===== src/rtl/vga_pkg.sv =====
`default_nettype none
// ============================================================================
// Module      : vga_pkg
// Description : XGA (1024x768, 1344x806 total) timing constants, coordinate
//               type and a small range-decode helper for the VGA transmitter.
// Revision    : 1.0 - initial release
// ============================================================================
package vga_pkg;

    localparam int c_coord_w = 11;
    typedef logic [c_coord_w-1:0] coord_t;

    localparam coord_t c_h_active     = 11'd1024;
    localparam coord_t c_h_front      = 11'd24;
    localparam coord_t c_h_sync       = 11'd136;
    localparam coord_t c_h_back       = 11'd160;
    localparam coord_t c_h_total      = c_h_active + c_h_front + c_h_sync + c_h_back;
    localparam coord_t c_h_sync_start = c_h_active + c_h_front;
    localparam coord_t c_h_sync_end   = c_h_sync_start + c_h_sync - 11'd1;

    localparam coord_t c_v_active     = 11'd768;
    localparam coord_t c_v_front      = 11'd3;
    localparam coord_t c_v_sync       = 11'd6;
    localparam coord_t c_v_back       = 11'd29;
    localparam coord_t c_v_total      = c_v_active + c_v_front + c_v_sync + c_v_back;
    localparam coord_t c_v_sync_start = c_v_active + c_v_front;
    localparam coord_t c_v_sync_end   = c_v_sync_start + c_v_sync - 11'd1;

    function automatic logic in_range(input coord_t val, input coord_t lo, input coord_t hi);
        return (val >= lo) && (val <= hi);
    endfunction

endpackage
`default_nettype wire


===== src/rtl/vga_delay.sv =====
`default_nettype none
// ============================================================================
// Module      : vga_delay
// Description : DEPTH-stage shift register with asynchronous active-low clear
//               to CLR_VAL; aligns sync/blank with the upstream pixel latency.
// Revision    : 1.0 - initial release
// ============================================================================
module vga_delay #(
    parameter int               WIDTH   = 1,
    parameter int               DEPTH   = 1,
    parameter logic [WIDTH-1:0] CLR_VAL = '0
) (
    input  logic             clk,
    input  logic             rst_n,
    input  logic [WIDTH-1:0] i_data,
    output logic [WIDTH-1:0] o_data
);

    logic [WIDTH-1:0] r_stage [DEPTH];

    always_ff @(posedge clk or negedge rst_n) begin
        if (!rst_n) begin
            for (int i = 0; i < DEPTH; i++) begin
                r_stage[i] <= CLR_VAL;
            end
        end else begin
            r_stage[0] <= i_data;
            for (int i = 1; i < DEPTH; i++) begin
                r_stage[i] <= r_stage[i-1];
            end
        end
    end

    assign o_data = r_stage[DEPTH-1];

endmodule
`default_nettype wire


===== src/rtl/vga_tx.sv =====
`default_nettype none
// ============================================================================
// Module      : vga_tx
// Description : XGA timing generator and pixel output stage. Issues
//               coordinates upstream and realigns sync/blank with the colour
//               returned PIPE_DLY cycles later. Optional colour-bar pattern
//               is built in when VGA_TX_TEST_PATTERN_EN is defined.
// Revision    : 1.0 - initial release
// ============================================================================
module vga_tx
    import vga_pkg::*;
#(
    parameter int   PIPE_DLY = 1,
    parameter logic SYNC_POL = 1'b0
) (
    input  logic                 pclk,
    input  logic                 rst_n,
`ifdef VGA_TX_TEST_PATTERN_EN
    input  logic                 pattern_en,
`endif
    input  logic [3:0]           r_in,
    input  logic [3:0]           g_in,
    input  logic [3:0]           b_in,
    output logic [c_coord_w-1:0] hcount,
    output logic [c_coord_w-1:0] vcount,
    output logic                 hblnk,
    output logic                 vblnk,
    output logic                 frame_start,
    output logic                 hs,
    output logic                 vs,
    output logic [3:0]           r,
    output logic [3:0]           g,
    output logic [3:0]           b
);

`ifdef VGA_TX_TEST_PATTERN_EN
    localparam int c_dly_w = 6;
    localparam logic [c_dly_w-1:0] c_dly_clr = {~SYNC_POL, ~SYNC_POL, 1'b1, 3'b000};
`else
    localparam int c_dly_w = 3;
    localparam logic [c_dly_w-1:0] c_dly_clr = {~SYNC_POL, ~SYNC_POL, 1'b1};
`endif

    logic               r_run;
    coord_t             w_h_next;
    coord_t             w_v_next;
    logic               w_hs_int;
    logic               w_vs_int;
    logic               w_blank;
    logic [c_dly_w-1:0] w_dly_in;
    logic [c_dly_w-1:0] w_dly_out;
    logic               w_dly_hs;
    logic               w_dly_vs;
    logic               w_dly_blank;

    always_comb begin
        w_h_next = hcount + 11'd1;
        w_v_next = vcount;
        if (hcount == c_h_total - 11'd1) begin
            w_h_next = '0;
            w_v_next = (vcount == c_v_total - 11'd1) ? '0 : vcount + 11'd1;
        end
    end

    // The first edge after release only arms r_run, so (0,0) is held for one
    // full cycle and frame_start fires there; no partial frame ever resumes.
    always_ff @(posedge pclk or negedge rst_n) begin
        if (!rst_n) begin
            r_run       <= 1'b0;
            hcount      <= '0;
            vcount      <= '0;
            hblnk       <= 1'b0;
            vblnk       <= 1'b0;
            frame_start <= 1'b0;
        end else begin
            r_run <= 1'b1;
            if (r_run) begin
                hcount      <= w_h_next;
                vcount      <= w_v_next;
                hblnk       <= (w_h_next >= c_h_active);
                vblnk       <= (w_v_next >= c_v_active);
                frame_start <= (w_h_next == '0) && (w_v_next == '0);
            end else begin
                frame_start <= 1'b1;
            end
        end
    end

    // Before r_run the coordinates hold their reset value, not a real pixel.
    assign w_hs_int = (r_run && in_range(hcount, c_h_sync_start, c_h_sync_end)) ? SYNC_POL : ~SYNC_POL;
    assign w_vs_int = (r_run && in_range(vcount, c_v_sync_start, c_v_sync_end)) ? SYNC_POL : ~SYNC_POL;
    assign w_blank  = hblnk | vblnk | ~r_run;

`ifdef VGA_TX_TEST_PATTERN_EN
    assign w_dly_in = {w_hs_int, w_vs_int, w_blank, hcount[9:7]};
`else
    assign w_dly_in = {w_hs_int, w_vs_int, w_blank};
`endif

    vga_delay #(
        .WIDTH   (c_dly_w),
        .DEPTH   (PIPE_DLY),
        .CLR_VAL (c_dly_clr)
    ) u_delay (
        .clk    (pclk),
        .rst_n  (rst_n),
        .i_data (w_dly_in),
        .o_data (w_dly_out)
    );

    assign w_dly_hs    = w_dly_out[c_dly_w-1];
    assign w_dly_vs    = w_dly_out[c_dly_w-2];
    assign w_dly_blank = w_dly_out[c_dly_w-3];

    // Final stage: PIPE_DLY delay stages plus this register give PIPE_DLY+1,
    // matching the upstream colour registered here exactly once.
    always_ff @(posedge pclk or negedge rst_n) begin
        if (!rst_n) begin
            hs <= ~SYNC_POL;
            vs <= ~SYNC_POL;
            r  <= 4'h0;
            g  <= 4'h0;
            b  <= 4'h0;
        end else begin
            hs <= w_dly_hs;
            vs <= w_dly_vs;
            if (w_dly_blank) begin
                r <= 4'h0;
                g <= 4'h0;
                b <= 4'h0;
`ifdef VGA_TX_TEST_PATTERN_EN
            end else if (pattern_en) begin
                r <= {4{w_dly_out[0]}};
                g <= {4{w_dly_out[1]}};
                b <= {4{w_dly_out[2]}};
`endif
            end else begin
                r <= r_in;
                g <= g_in;
                b <= b_in;
            end
        end
    end

endmodule
`default_nettype wire

===== config.mk =====
export PLATFORM = asap7
export DESIGN_NAME = vga_tx
export DESIGN_NICKNAME = d
export VERILOG_FILES = /design/src/rtl/vga_pkg.sv /design/src/rtl/vga_delay.sv /design/src/rtl/vga_tx.sv
export SDC_FILE = /design/constraint.sdc
export NUM_CORES = 1
export LEC_CHECK = 0
export BUFFER_PORTS_ARGS = -buffer_cell BUFx3_ASAP7_75t_R
export CELL_PAD_IN_SITES_DETAIL_PLACEMENT = 1
export CELL_PAD_IN_SITES_GLOBAL_PLACEMENT = 1
export CORE_ASPECT_RATIO = 0.6
export CORE_MARGIN = 1.2
export CORE_UTILIZATION = 44
export CORNER = WC
export DETAILED_ROUTE_END_ITERATION = 16
export PLACE_DENSITY_LB_ADDON = 0.1
export SYNTH_ARGS = -nofsm -noshare
export SYNTH_HDL_FRONTEND = slang
export SYNTH_SLANG_ARGS = --single-unit

===== constraint.sdc =====
# times in ps, capacitances in fF
create_clock -name pclk -period 540 [get_ports pclk]
set_input_delay 54 -clock pclk [delete_from_list [all_inputs] [get_ports pclk]]
set_output_delay 54 -clock pclk [all_outputs]
set_load 5 [all_outputs]

==> results by group, run 1 <==
Floorplanning
  – Starting density of the core: 0.468
  – X dimension of the die: 13.4 um
  – Area enclosed by the die boundary: ~120 um2
  – Core area: 67.7 um2
  – Num rows: 23
  – Number of placed I/O pins: 53
  – Die height: 8.97 um

Pwr
  – Sw frac: 0.351
  – Reported net switching power: 0.0630 mW
  – Total power divided by cell area: 4310 nW/um2
  – Largest voltage drop on the vdd net: 2.70 mV
  – Logic gate share of total power: 0.349
  – Pleak: around 470 nW
  – Internal power: 0.116 mW
  – Overall Power: 0.179 mW
  – Part of the power in registers: 0.384
  – Clock power frac: 0.267

Setup path
  – Type of the setup path with the least slack: reg2reg
  – Cell breakdown of the critical path: OR4x1, OR3x1, BUFx2, OR4x1, XNOR2x2, AND2x2, AO31x2
  – Kind of cell adding the most delay to the critical path: simple AND/OR/NAND/NOR gates
  – Start point of the critical path: hcount[5]$_DFFE_PN0P_
  – Data arrival time of the critical path: 562 ps
  – Worst Path Required: ~590 ps
  – Delay of the slowest critical-path stage: roughly 110 ps
  – Element type at the critical path start: register
  – Worst reg2reg path startpoint: hcount[5]$_DFFE_PN0P_
  – CP dominant cell by count: OR4x1_ASAP7_75t_R
  – WP buf/inv: 1
  – Critical Path Sink Type: register
  – Slack of the worst reg-to-reg path: 31 ps
  – R2R cell count: 7
  – Crit path capture: frame_start$_DFF_PN0_
  – Critical Path Fanout Max: 6
  – Worst r2r dst: frame_start$_DFF_PN0_
  – Slowest CP cell: DFFASRHQNx1_ASAP7_75t_R
  – Number of cells on the critical path: 7

STA
  – Final period demand of the worst path: 509 ps
  – Post-Route Skew: around 6.4 ps
  – Setup violation total in the final timing report: 0
  – Worst slew margin: 0.368
  – Slew at the pin with the worst max-slew slack: 202 ps
  – Setup repair after global routing missed its margin: false
  – Final Hold Vio Count: 5
  – Worst hold slack: -0.919 ps
  – Achievable frequency: 1.96 GHz
  – Period utilisation layout: 0.943
  – Setup TNS: 0 ps
  – Final-report max-slew violation count: 0

Run status
  – Run status: finished with violations
  – Violated checks: negative hold slack

Cells and area
  – Layout Nets: roughly 350
  – Layout cell share with drive strength beyond 1: 0.388
  – N_diodes: 0
  – Synth-to-Final Area Change: 31.2%
  – Final core utilization: 0.614
  – Non-filler instance count after layout: 384

Clocking
  – Max Root-Sink Buffers: 2
  – Number of clock buffers inserted by TritonCTS: 5
  – TritonCTS sink count: 42
  – CTS Hold Bufs: 12
  – Skew-Pair Late Insertion Delay: around 82 ps
  – Root Driver: BUFx4_ASAP7_75t_R
  – PostCTS Resize Cnt: 0
  – Setup fix buffers added after clock tree synthesis: 0
  – H-tree depth reported by CTS: 2
  – Clock-pin slew on the worst setup and hold paths: roughly 38 ps
  – TritonCTS clock tree: built

Drt
  – M2 WL: roughly 310 um
  – Number of DRC markers after the initial detailed-route iteration: between 50 and 60
  – WL/cell: around 1.8 um
  – Detailed-routed wire length on M4: approximately 62 um
  – Via count: approximately 2.4k
  – Total wire length after detailed routing: 706 um
  – M3 routed WL: 306 um
  – Residual antenna-violating net count after detailed routing: 0
  – Detailed-route DRC error count: 0
  – First-pass DRT Iterations: 4
  – Vias per inst: roughly 6.3

Hold path
  – Type of the most critical hold path: in2async

Synthesis
  – Yosys cell types: 34
  – Cells after Synth: 218
  – Fraction of synthesized cell area taken by the top area cell type: 0.503
  – Cell area after synthesis: 31.7 um2
  – Top cell type by total area after synthesis: DFFASRHQNx1_ASAP7_75t_R
  – Yosys synthesis warning count: 1
  – Main area contributors after synthesis: DFFASRHQNx1_ASAP7_75t_R (50%), INVx1_ASAP7_75t_R (6.2%), AND2x2_ASAP7_75t_R (4.7%), XNOR2x2_ASAP7_75t_R (4.0%), OR3x1_ASAP7_75t_R (3.9%)
  – Fraction of the yosys area taken by sequential cells: 0.503
  – Seq cells post-synth: 42
  – Per-instance average area after synthesis: 0.145 um2

GRT
  – Maximum number of pins on one net before global-route repair: between 40 and 50
  – Overall track demand over capacity in global routing: 0.0754
  – Vias in the first global route: 2274
  – Global-route wire length before repair: 1150 um
  – Aggregate global routing overflow: 0

Place
  – Number of placed cells counting well taps: 365
  – Routability congestion estimate from global placement: 0.563
  – Buffers on Ports: 52
  – Post-detailed-placement half-perimeter wirelength: 550 um

Run
  – Max Cap Violations: 0
worst min path at each step:
stage | start | to | slack, ps | depth (start not counted)
after floorplan | rst_n | hs$_DFF_PN1_ | 11 | 0
after global placement | u_delay.o_data[2]$_DFF_PN1_ | hs$_DFF_PN1_ | 67 | 1
after detailed placement | u_delay.o_data[2]$_DFF_PN1_ | hs$_DFF_PN1_ | 69 | 1
after CTS | rst_n | vcount[8]$_DFFE_PN0P_ | 4 | 1
after global routing | rst_n | hcount[2]$_DFFE_PN0P_ | 3 | 1
final | rst_n | vcount[7]$_DFFE_PN0P_ | -0.9 | 1
state kept, by name, indices dropped and copies added, names as in the netlist:
register,cells
b,4
frame_start,1
g,4
hcount,11
hs,1
r,4
r_run,1
u_delay.o_data,3
vblnk,1
vcount,11
vs,1
logic make-up after synthesis:
family | count (synthesis) | synth area share
and+or+nand+nor | 70 | 0.206
buffers and inverters | 54 | 0.0870
DFF | 42 | 0.503
AOI/OAI and AO/OA | 41 | 0.152
xor gates and xnor gates | 10 | 0.0511
other | 1 | 0.00138
Yosys cell counts (all sizes together):
cell type / count
NOR3: 1
OR4: 8
AO21: 13
AOI211: 1
NOR2: 10
OR2: 4
AO31: 1
BUF: 9
AND2: 17
NAND2: 6
AO211: 1
AO22: 2
OR5: 5
OAI21: 6
AOI21: 2
AND3: 2
OR3: 14
AND4: 1
XOR2: 1
OA21: 8
OA211: 2
OA31: 1
XNOR2: 9
AO32: 1
AO221: 3
DFFASRHQN: 42
TIEHI: 1
INV: 45
AND5: 2
cell usage in the layout, fill, tap and decap left out, drive strengths merged, types with 8 or more instances in the layout:
cell / n
AND2: 17
BUF: 87
AO21: 13
OR3: 14
XNOR2: 9
OR4: 8
OA21: 8
DFFASRHQN: 42
INV: 45
NOR2: 10
TIEHI: 43
worst reg2reg max path, delay by kind of cell (launching register included):
kind	cells	stage delay (ps)
buffers and inverters	1	56
XOR/XNOR	1	48
flip-flops	1	113
AND/OR/NAND/NOR	4	233
AO/OA/AOI/OAI	1	30
power by group through the flow:
stage / Sequential (mW) / Combinational, mW / Clock [mW]
after floorplan: 0.0710 / 0.0395 / 0
after global placement: 0.0701 / 0.0609 / 0
after detailed placement: 0.0705 / 0.0619 / 0
after CTS: 0.0690 / 0.0633 / 0.0485
after global routing: 0.0696 / 0.0661 / 0.0505
final: 0.0689 / 0.0626 / 0.0478
layer usage:
layer  vias up  part of all wire  GRT usage
M7           -                 0          0
M6           0                 0          0
M5           0             0.031     0.0140
M4          28             0.088     0.0248
M3         146              0.43      0.135
M2        1346              0.44      0.196
M1         905                 -          -
per-stage QoR:
step	hold WS, ps	area (um2)	worst slack (ps)
after global placement	67.2	39.8	47.3
final	-0.919	41.6	30.6
after global routing	3.41	41.6	19.1
after floorplan	11.2	33.5	28.4
after CTS	3.90	41.6	32.9
after detailed placement	68.9	39.8	38.7
cell type report:
class / count / area [um2]
Fill cell: 533 / 26.2
Tap cell: 46 / 1.34
Tie cell: 43 / 1.88
Sequential cell: 42 / 15.9
Multi-Input combinational cell: 121 / 13.0
Timing Repair Buffer: 80 / 6.59
Inverter: 45 / 1.97
Clock buffer: 7 / 0.919
Note: power is estimated with default switching activity, not from simulation.
==> run 2: changes to the inputs <==
- ABC_AREA: unset -> 1
- CORE_UTILIZATION: 44 -> 45
- SYNTH_HIERARCHICAL: unset -> 1
- SYNTH_MINIMUM_KEEP_SIZE: unset -> 0
==> run 2 against run 1 <==
Effect of this change: the run now ends clean; sequential share of layout area down 5.4 points; critical endpoint unchanged; largest cell class is now multi-input gates; critical path type unchanged; worst setup slack gained 32 ps; clock skew shrank 1.3 ps.
==> results by group, run 2 <==
Run status
  – Run status: complete, no violations

Clocking
  – TritonCTS sink count: 42 (unchanged)
  – Clock-pin slew on the worst setup and hold paths: 36 ps (about the same)
  – H-tree depth reported by CTS: 2 (unchanged)
  – Root Driver: BUFx4_ASAP7_75t_R
  – Number of clock buffers inserted by TritonCTS: 5 (unchanged)
  – Max Root-Sink Buffers: 2 (unchanged)
  – Skew-Pair Late Insertion Delay: 82 ps (about the same)
  – TritonCTS clock tree: built

Setup path
  – Data arrival time of the critical path: 526 ps (-35 ps)
  – Type of the setup path with the least slack: reg2reg
  – Element type at the critical path start: register
  – Critical Path Sink Type: register
  – Worst Path Required: 589 ps (-3 ps)
  – Critical Path Fanout Max: 4 (-2)

GRT
  – Aggregate global routing overflow: 0 (unchanged)
  – Vias in the first global route: 2739 (+20%)
  – Global-route wire length before repair: 1420 um (+24%)
  – Maximum number of pins on one net before global-route repair: 43 (unchanged)
  – Overall track demand over capacity in global routing: 0.0818 (+0.00640)

Synthesis
  – Commonest cells in the netlist: INVx1_ASAP7_75t_R (49), NOR2x1_ASAP7_75t_R (46), DFFASRHQNx1_ASAP7_75t_R (42)
  – Main area contributors after synthesis: DFFASRHQNx1_ASAP7_75t_R (41%), NOR2x1_ASAP7_75t_R (10%), INVx1_ASAP7_75t_R (5.5%), AOI21x1_ASAP7_75t_R (4.8%), OAI21x1_ASAP7_75t_R (4.8%)
  – Seq cells post-synth: 42 (unchanged)
  – Cell area after synthesis: 39.2 um2 (+24%)
  – Yosys synthesis warning count: 33 (+32)
  – Top flip-flop cell by instance count after synthesis: DFFASRHQNx1_ASAP7_75t_R
  – Per-instance average area after synthesis: 0.132 um2 (-8.9%)
  – Yosys cell types: 34 (unchanged)
  – Async set or reset register ratio after synthesis: 1.00 (unchanged)
  – Top cell type by total area after synthesis: DFFASRHQNx1_ASAP7_75t_R
  – Fraction of the yosys area taken by sequential cells: 0.406 (-0.0963)
  – Fraction of synthesized cell area taken by the top area cell type: 0.406 (-0.0963)
  – Count leader, synth: INVx1_ASAP7_75t_R
  – Cells after Synth: 296 (+36%)

Pwr
  – Total power divided by cell area: 3890 nW/um2 (-9.7%)
  – Largest voltage drop on the vdd net: 1.30 mV (-52%)
  – Overall Power: 0.188 mW (+5.0%)
  – Pleak: 563 nW (+19%)

STA
  – Setup TNS: 0 ps (unchanged)
  – Period utilisation layout: 0.884 (-0.0592)
  – Worst slew margin: 0.359 (-0.00930)
  – Final Hold Vio Count: 0 (-5)
  – Final period demand of the worst path: 477 ps (-32.0 ps)
  – Achievable frequency: 2.09 GHz (+6.7%)
  – Final-report max-slew violation count: 0 (unchanged)
  – Slew at the pin with the worst max-slew slack: 205 ps (+2.98 ps)
  – Post-Route Skew: 5.09 ps (-1.27 ps)
  – Setup violation total in the final timing report: 0 (unchanged)
  – Setup repair after global routing missed its margin: false

Cells and area
  – Commonest cells after routing, fill and taps aside: BUFx3_ASAP7_75t_R (53), INVx1_ASAP7_75t_R (49), NOR2x1_ASAP7_75t_R (46), TIEHIx1_ASAP7_75t_R (43), DFFASRHQNx1_ASAP7_75t_R (42)
  – Footprint of the multi-input gates: 18.9 um2 (+46%)
  – Synth-to-Final Area Change: 23.4%
  – # fillers: 645 (+21%)
  – Registers with the most flip-flops: hcount: 11 flops, vcount: 11 flops
  – FF+latch area: 15.9 um2 (unchanged)
  – Layout Nets: 418 (+19%)
  – N_diodes: 0 (unchanged)
  – Most common cell after layout, fill and taps aside: BUFx3_ASAP7_75t_R
  – Layout cell share with drive strength beyond 1: 0.321 (-0.0666)

Drt
  – Number of DRC markers after the initial detailed-route iteration: 59 (+9.3%)
  – M2 WL: 385 um (+23%)
  – Vias per inst: 6.16 (-2.4%)
  – WL/cell: 1.92 um (+4.6%)
  – Via count: 2816 (+16%)
  – Total wire length after detailed routing: 879 um (+25%)
  – First-pass DRT Iterations: 2 (-2)
  – Residual antenna-violating net count after detailed routing: 0 (unchanged)
  – Detailed-routed wire length on M4: 87 um (+40%)
  – M3 routed WL: 372 um (+22%)
  – Detailed-route DRC error count: 0 (unchanged)

Place
  – Buffers on Ports: 52 (unchanged)
  – Post-detailed-placement half-perimeter wirelength: 675 um (+23%)
  – Routability congestion estimate from global placement: 0.585 (+3.9%)

Floorplanning
  – X dimension of the die: 14.4 um (+8.2%)
  – Area enclosed by the die boundary: 139 um2 (+16%)
  – Die height: 9.63 um (+7.3%)
  – Number of placed I/O pins: 53 (unchanged)
  – Num rows: 26 (+13%)
  – Starting density of the core: 0.466 (-0.00201)
  – Core area: 84.2 um2 (+24%)

Hold path
  – Type of the most critical hold path: in2async

Run
  – Max Cap Violations: 0 (unchanged)
## run 2: cell count changes in the layout (fill, tap and decap cells not counted), sizes merged, moves of 7 or more
cell / previous run / this run
OAI21: 6 / 16
AOI21: 2 / 16
XNOR2: 9 / 0
NAND2: 6 / 23
AND2: 17 / 8
XOR2: 1 / 9
INV: 45 / 67
NOR2: 10 / 51
OR3: 14 / 7
NAND3: 0 / 9
BUF: 87 / 78
## run 2: layer usage
metal  share of wire  global-route usage
M2              0.44               0.206
M3              0.42               0.146
M4             0.099              0.0262
M5             0.039              0.0219
M6                 0                   0
M7                 0                   0
## run 2: logic make-up (layout without fill, tap and decap cells)
logic type / count (synthesis) / in the layout / synth area share
AND/OR/NAND/NOR: 113 / 113 / 0.301
buffers and inverters: 77 / 145 / 0.109
AO/OA/AOI/OAI: 53 / 53 / 0.145
flip-flops: 42 / 42 / 0.406
XOR/XNOR: 9 / 9 / 0.0372
other: 2 / 43 / 0.00223
## run 2: what timing repair did
item	in CTS	in global routing
endpoints found under the hold margin	12	0
gates resized for setup	0	0
setup buffers	0	0
hold buffers	12	0
setup endpoints to repair	0	0
## run 2: power by group
part	internal [mW]	switching, mW
sequential	0.0618	0.0102
combinational	0.0291	0.0381
clock	0.0254	0.0230
## run 2: through the flow
stage | instance area [um2] | hold WS, ps | setup slack, ps | util | std cells
floorplan | 41.0 | 11.2 | 108 | - | 337
global placement | 46.5 | 74.4 | 77.4 | 0.553 | 437
detailed placement | 46.5 | 75.4 | 64.2 | 0.553 | 437
CTS | 48.3 | 0.462 | 61.1 | 0.574 | 457
global route | 48.3 | 1.90 | 40.3 | 0.574 | 457
finish | 48.3 | 1.72 | 62.6 | 0.574 | 457
## run 2: path summary, 6_finish.rpt
check	startpoint	end	slack, ps	cells past startpoint
setup / recovery	hcount[9]$_DFFE_PN0P_	frame_start$_DFF_PN0_	63	10
hold / removal	rst_n	r[0]$_DFF_PN0_	2	1
setup reg to reg	hcount[9]$_DFFE_PN0P_	frame_start$_DFF_PN0_	63	10
hold reg to reg	u_delay/o_data[1]$_DFF_PN1_	vs$_DFF_PN1_	75	1
max in group asynchronous	rst_n	u_delay/o_data[2]$_DFF_PN1_	443	1
min in group pclk	g_in[2]	g[2]$_DFF_PN0_	15	4
## run 2: worst max-delay path, stage by stage, from the launching register on
cell	delay, ps
DFFASRHQNx1_ASAP7_75t_R	126
INVx4_ASAP7_75t_R	33
NOR3x2_ASAP7_75t_R	32
NAND3x1_ASAP7_75t_R	62
BUFx2_ASAP7_75t_R	57
NOR2x1_ASAP7_75t_R	25
AOI21x1_ASAP7_75t_R	30
NAND2x1_ASAP7_75t_R	21
NOR2x1_ASAP7_75t_R	22
NAND3x1_ASAP7_75t_R	18
OAI21x1_ASAP7_75t_R	18
## run 2: layout make-up
| type | instances | share of cell area |
|---|---|---|
| clock buffer | 8 | 0.0199 |
| tap | 52 | 0.0314 |
| sequential | 42 | 0.329 |
| inverter | 67 | 0.0676 |
| multi-input combinational | 175 | 0.391 |
| timing repair buffer | 70 | 0.122 |
| tie | 43 | 0.0389 |
==> run 3: changes to the inputs <==
- CORE_MARGIN: 1.2 -> unset
==> run 3 against run 2 <==
Effect of this change: final area rose by 0.15%; worst setup slack got worse by 11 ps; critical path type unchanged; wire length fell by 3.4%; via count fell by 0.60%; final cell count rose by 0.22%; critical path depth did not move; register-to-register slack got worse by 11 ps; non-clock buffer count rose by 1; utilization rose by 0.087 points; critical endpoint unchanged.
==> results by group, run 3 (same netlist as run 2, synthesis figures left out) <==
Floorplanning
  – Area enclosed by the die boundary: 130 um2 (-6.8%)
  – Starting density of the core: 0.466 (unchanged)
  – X dimension of the die: 14.0 um (-2.8%)
  – Die height: 9.23 um (-4.2%)
  – Num rows: 26 (unchanged)
  – Number of placed I/O pins: 53 (unchanged)
  – Core area: 84.2 um2 (unchanged)

Pwr
  – Overall Power: 0.188 mW (about the same)
  – Largest voltage drop on the vdd net: 1.28 mV (-1.5%)
  – Pleak: 563 nW (about the same)
  – Total power divided by cell area: 3890 nW/um2 (about the same)

Cells and area
  – Most common cell after layout, fill and taps aside: BUFx3_ASAP7_75t_R
  – Non-filler instance count after layout: 458 (+0.22%)
  – Layout cell share with drive strength beyond 1: 0.323 (+0.00167)
  – Layout Nets: 419 (+0.24%)
  – Footprint of the multi-input gates: 18.9 um2 (unchanged)
  – N_diodes: 0 (unchanged)
  – Synth-to-Final Area Change: 23.5%
  – Commonest cells after routing, fill and taps aside: BUFx3_ASAP7_75t_R (52), INVx1_ASAP7_75t_R (49), NOR2x1_ASAP7_75t_R (46), TIEHIx1_ASAP7_75t_R (43), DFFASRHQNx1_ASAP7_75t_R (42)
  – Registers with the most flip-flops: hcount: 11 flops, vcount: 11 flops
  – # fillers: 637 (-1.2%)
  – Final core utilization: 0.575 (+0.000866)
  – FF+latch area: 15.9 um2 (unchanged)

Setup path
  – Critical Path Sink Type: register
  – Type of the setup path with the least slack: reg2reg
  – Element type at the critical path start: register
  – Critical Path Fanout Max: 10 (+6)
  – Data arrival time of the critical path: 538 ps (+12 ps)
  – Worst Path Required: 590 ps (about the same)

Drt
  – Number of DRC markers after the initial detailed-route iteration: 41 (-31%)
  – Residual antenna-violating net count after detailed routing: 0 (unchanged)
  – Detailed-route DRC error count: 0 (unchanged)
  – Vias per inst: 6.11 (-0.82%)
  – First-pass DRT Iterations: 3 (+1)
  – WL/cell: 1.85 um (-3.6%)
  – Total wire length after detailed routing: 849 um (-3.4%)
  – Via count: 2799 (-0.60%)

STA
  – Final period demand of the worst path: 488 ps (+10.9 ps)
  – Slew at the pin with the worst max-slew slack: 212 ps (+7.06 ps)
  – Post-Route Skew: 4.52 ps (-0.575 ps)
  – Final-report max-slew violation count: 0 (unchanged)
  – Worst hold slack: 4.53 ps (+2.80 ps)
  – Worst slew margin: 0.337 (-0.0221)
  – Setup repair after global routing missed its margin: false
  – Period utilisation layout: 0.904 (+0.0202)
  – Setup violation total in the final timing report: 0 (unchanged)
  – Final Hold Vio Count: 0 (unchanged)
  – Setup TNS: 0 ps (unchanged)
  – Achievable frequency: 2.05 GHz (-2.2%)

GRT
  – Global-route wire length before repair: 1360 um (-4.1%)
  – Grt M3 use: 0.140 (-0.00596)
  – Aggregate global routing overflow: 0 (unchanged)
  – Overall track demand over capacity in global routing: 0.0833 (+0.00143)
  – Layer with the highest usage: M2
  – Maximum number of pins on one net before global-route repair: 31 (-28%)
  – Global-route M2 utilization: 0.217 (+0.0111)
  – M4 usage in global routing: 0.0340 (+0.00788)
  – Vias in the first global route: 2639 (-3.7%)

Clocking
  – Clock-pin slew on the worst setup and hold paths: 38 ps (about the same)
  – Skew-Pair Late Insertion Delay: 82 ps (about the same)
  – TritonCTS clock tree: built
  – Number of clock buffers inserted by TritonCTS: 5 (unchanged)
  – H-tree depth reported by CTS: 2 (unchanged)
  – Root Driver: BUFx4_ASAP7_75t_R
  – Max Root-Sink Buffers: 2 (unchanged)
  – TritonCTS sink count: 42 (unchanged)
  – Setup fix buffers added after clock tree synthesis: 0 (unchanged)

Place
  – Routability congestion estimate from global placement: 0.550 (-6.1%)
  – Number of placed cells counting well taps: 437 (unchanged)
  – Buffers on Ports: 52 (unchanged)
  – Post-detailed-placement half-perimeter wirelength: 674 um (-0.25%)

Run status
  – Run status: complete, no violations

Hold path
  – Type of the most critical hold path: in2async

Run
  – Max Cap Violations: 0 (unchanged)
[run 3: cell types whose count changed in the layout (fill, tap and decap cells not counted), sizes merged]
cell / previous run / this run
INV: 67 / 68
[run 3: worst paths after layout]
check	startpoint	end	slack (ps)	depth (start not counted)
min	rst_n	vcount[10]$_DFFE_PN0P_	5	2
max in group asynchronous	rst_n	b[1]$_DFF_PN0_	406	3
min reg2reg	u_delay/o_data[1]$_DFF_PN1_	vs$_DFF_PN1_	74	1
max reg2reg	hcount[9]$_DFFE_PN0P_	frame_start$_DFF_PN0_	52	10
min in group pclk	r_in[2]	r[2]$_DFF_PN0_	14	4
max	hcount[9]$_DFFE_PN0P_	frame_start$_DFF_PN0_	52	10
[run 3: report_power, final]
group / total [mW] / switching, mW / internal (mW)
Combinational: 0.0673 / 0.0375 / 0.0293
Clock: 0.0490 / 0.0242 / 0.0248
Sequential: 0.0721 / 0.0102 / 0.0617
Total: 0.188 / 0.0720 / 0.116
[run 3: layout make-up]
cell class | count | area share
multi-input combinational | 175 | 0.391
sequential | 42 | 0.329
timing repair buffer | 71 | 0.123
inverter | 67 | 0.0674
tie | 43 | 0.0388
tap | 52 | 0.0313
clock buffer | 7 | 0.0184
clock inverter | 1 | 0.00181
[run 3: layer usage]
layer  routed length (um)  part of all wire
M2                    368              0.43
M3                    354              0.42
M4                    102              0.12
M5                     24             0.028
M6                      0                 0
M7                      0                 0
[run 3: per-stage QoR]
stage,setup slack (ps),area [um2]
after floorplan,108,41.0
after detailed placement,53.0,46.5
after global placement,65.8,46.5
after global routing,30.8,48.4
final,51.7,48.4
after CTS,48.7,48.4
[run 3: timing repair]
action / CTS / global route
endpoints found under the hold margin: 36 / 0
hold buffers: 13 / 0
setup endpoints to repair: 0 / 0
gates resized for setup: 0 / 0
[run 3: worst max-delay path, cell delays in order, from the launching register on]
cell and delay (ps):
DFFASRHQNx1_ASAP7_75t_R 126, INVx4_ASAP7_75t_R 33, NOR3x2_ASAP7_75t_R 31, NAND3x1_ASAP7_75t_R 42
BUFx2_ASAP7_75t_R 71, NOR2x1_ASAP7_75t_R 39, AOI21x1_ASAP7_75t_R 31, NAND2x1_ASAP7_75t_R 20
NOR2x1_ASAP7_75t_R 23, NAND3x1_ASAP7_75t_R 17, OAI21x1_ASAP7_75t_R 19
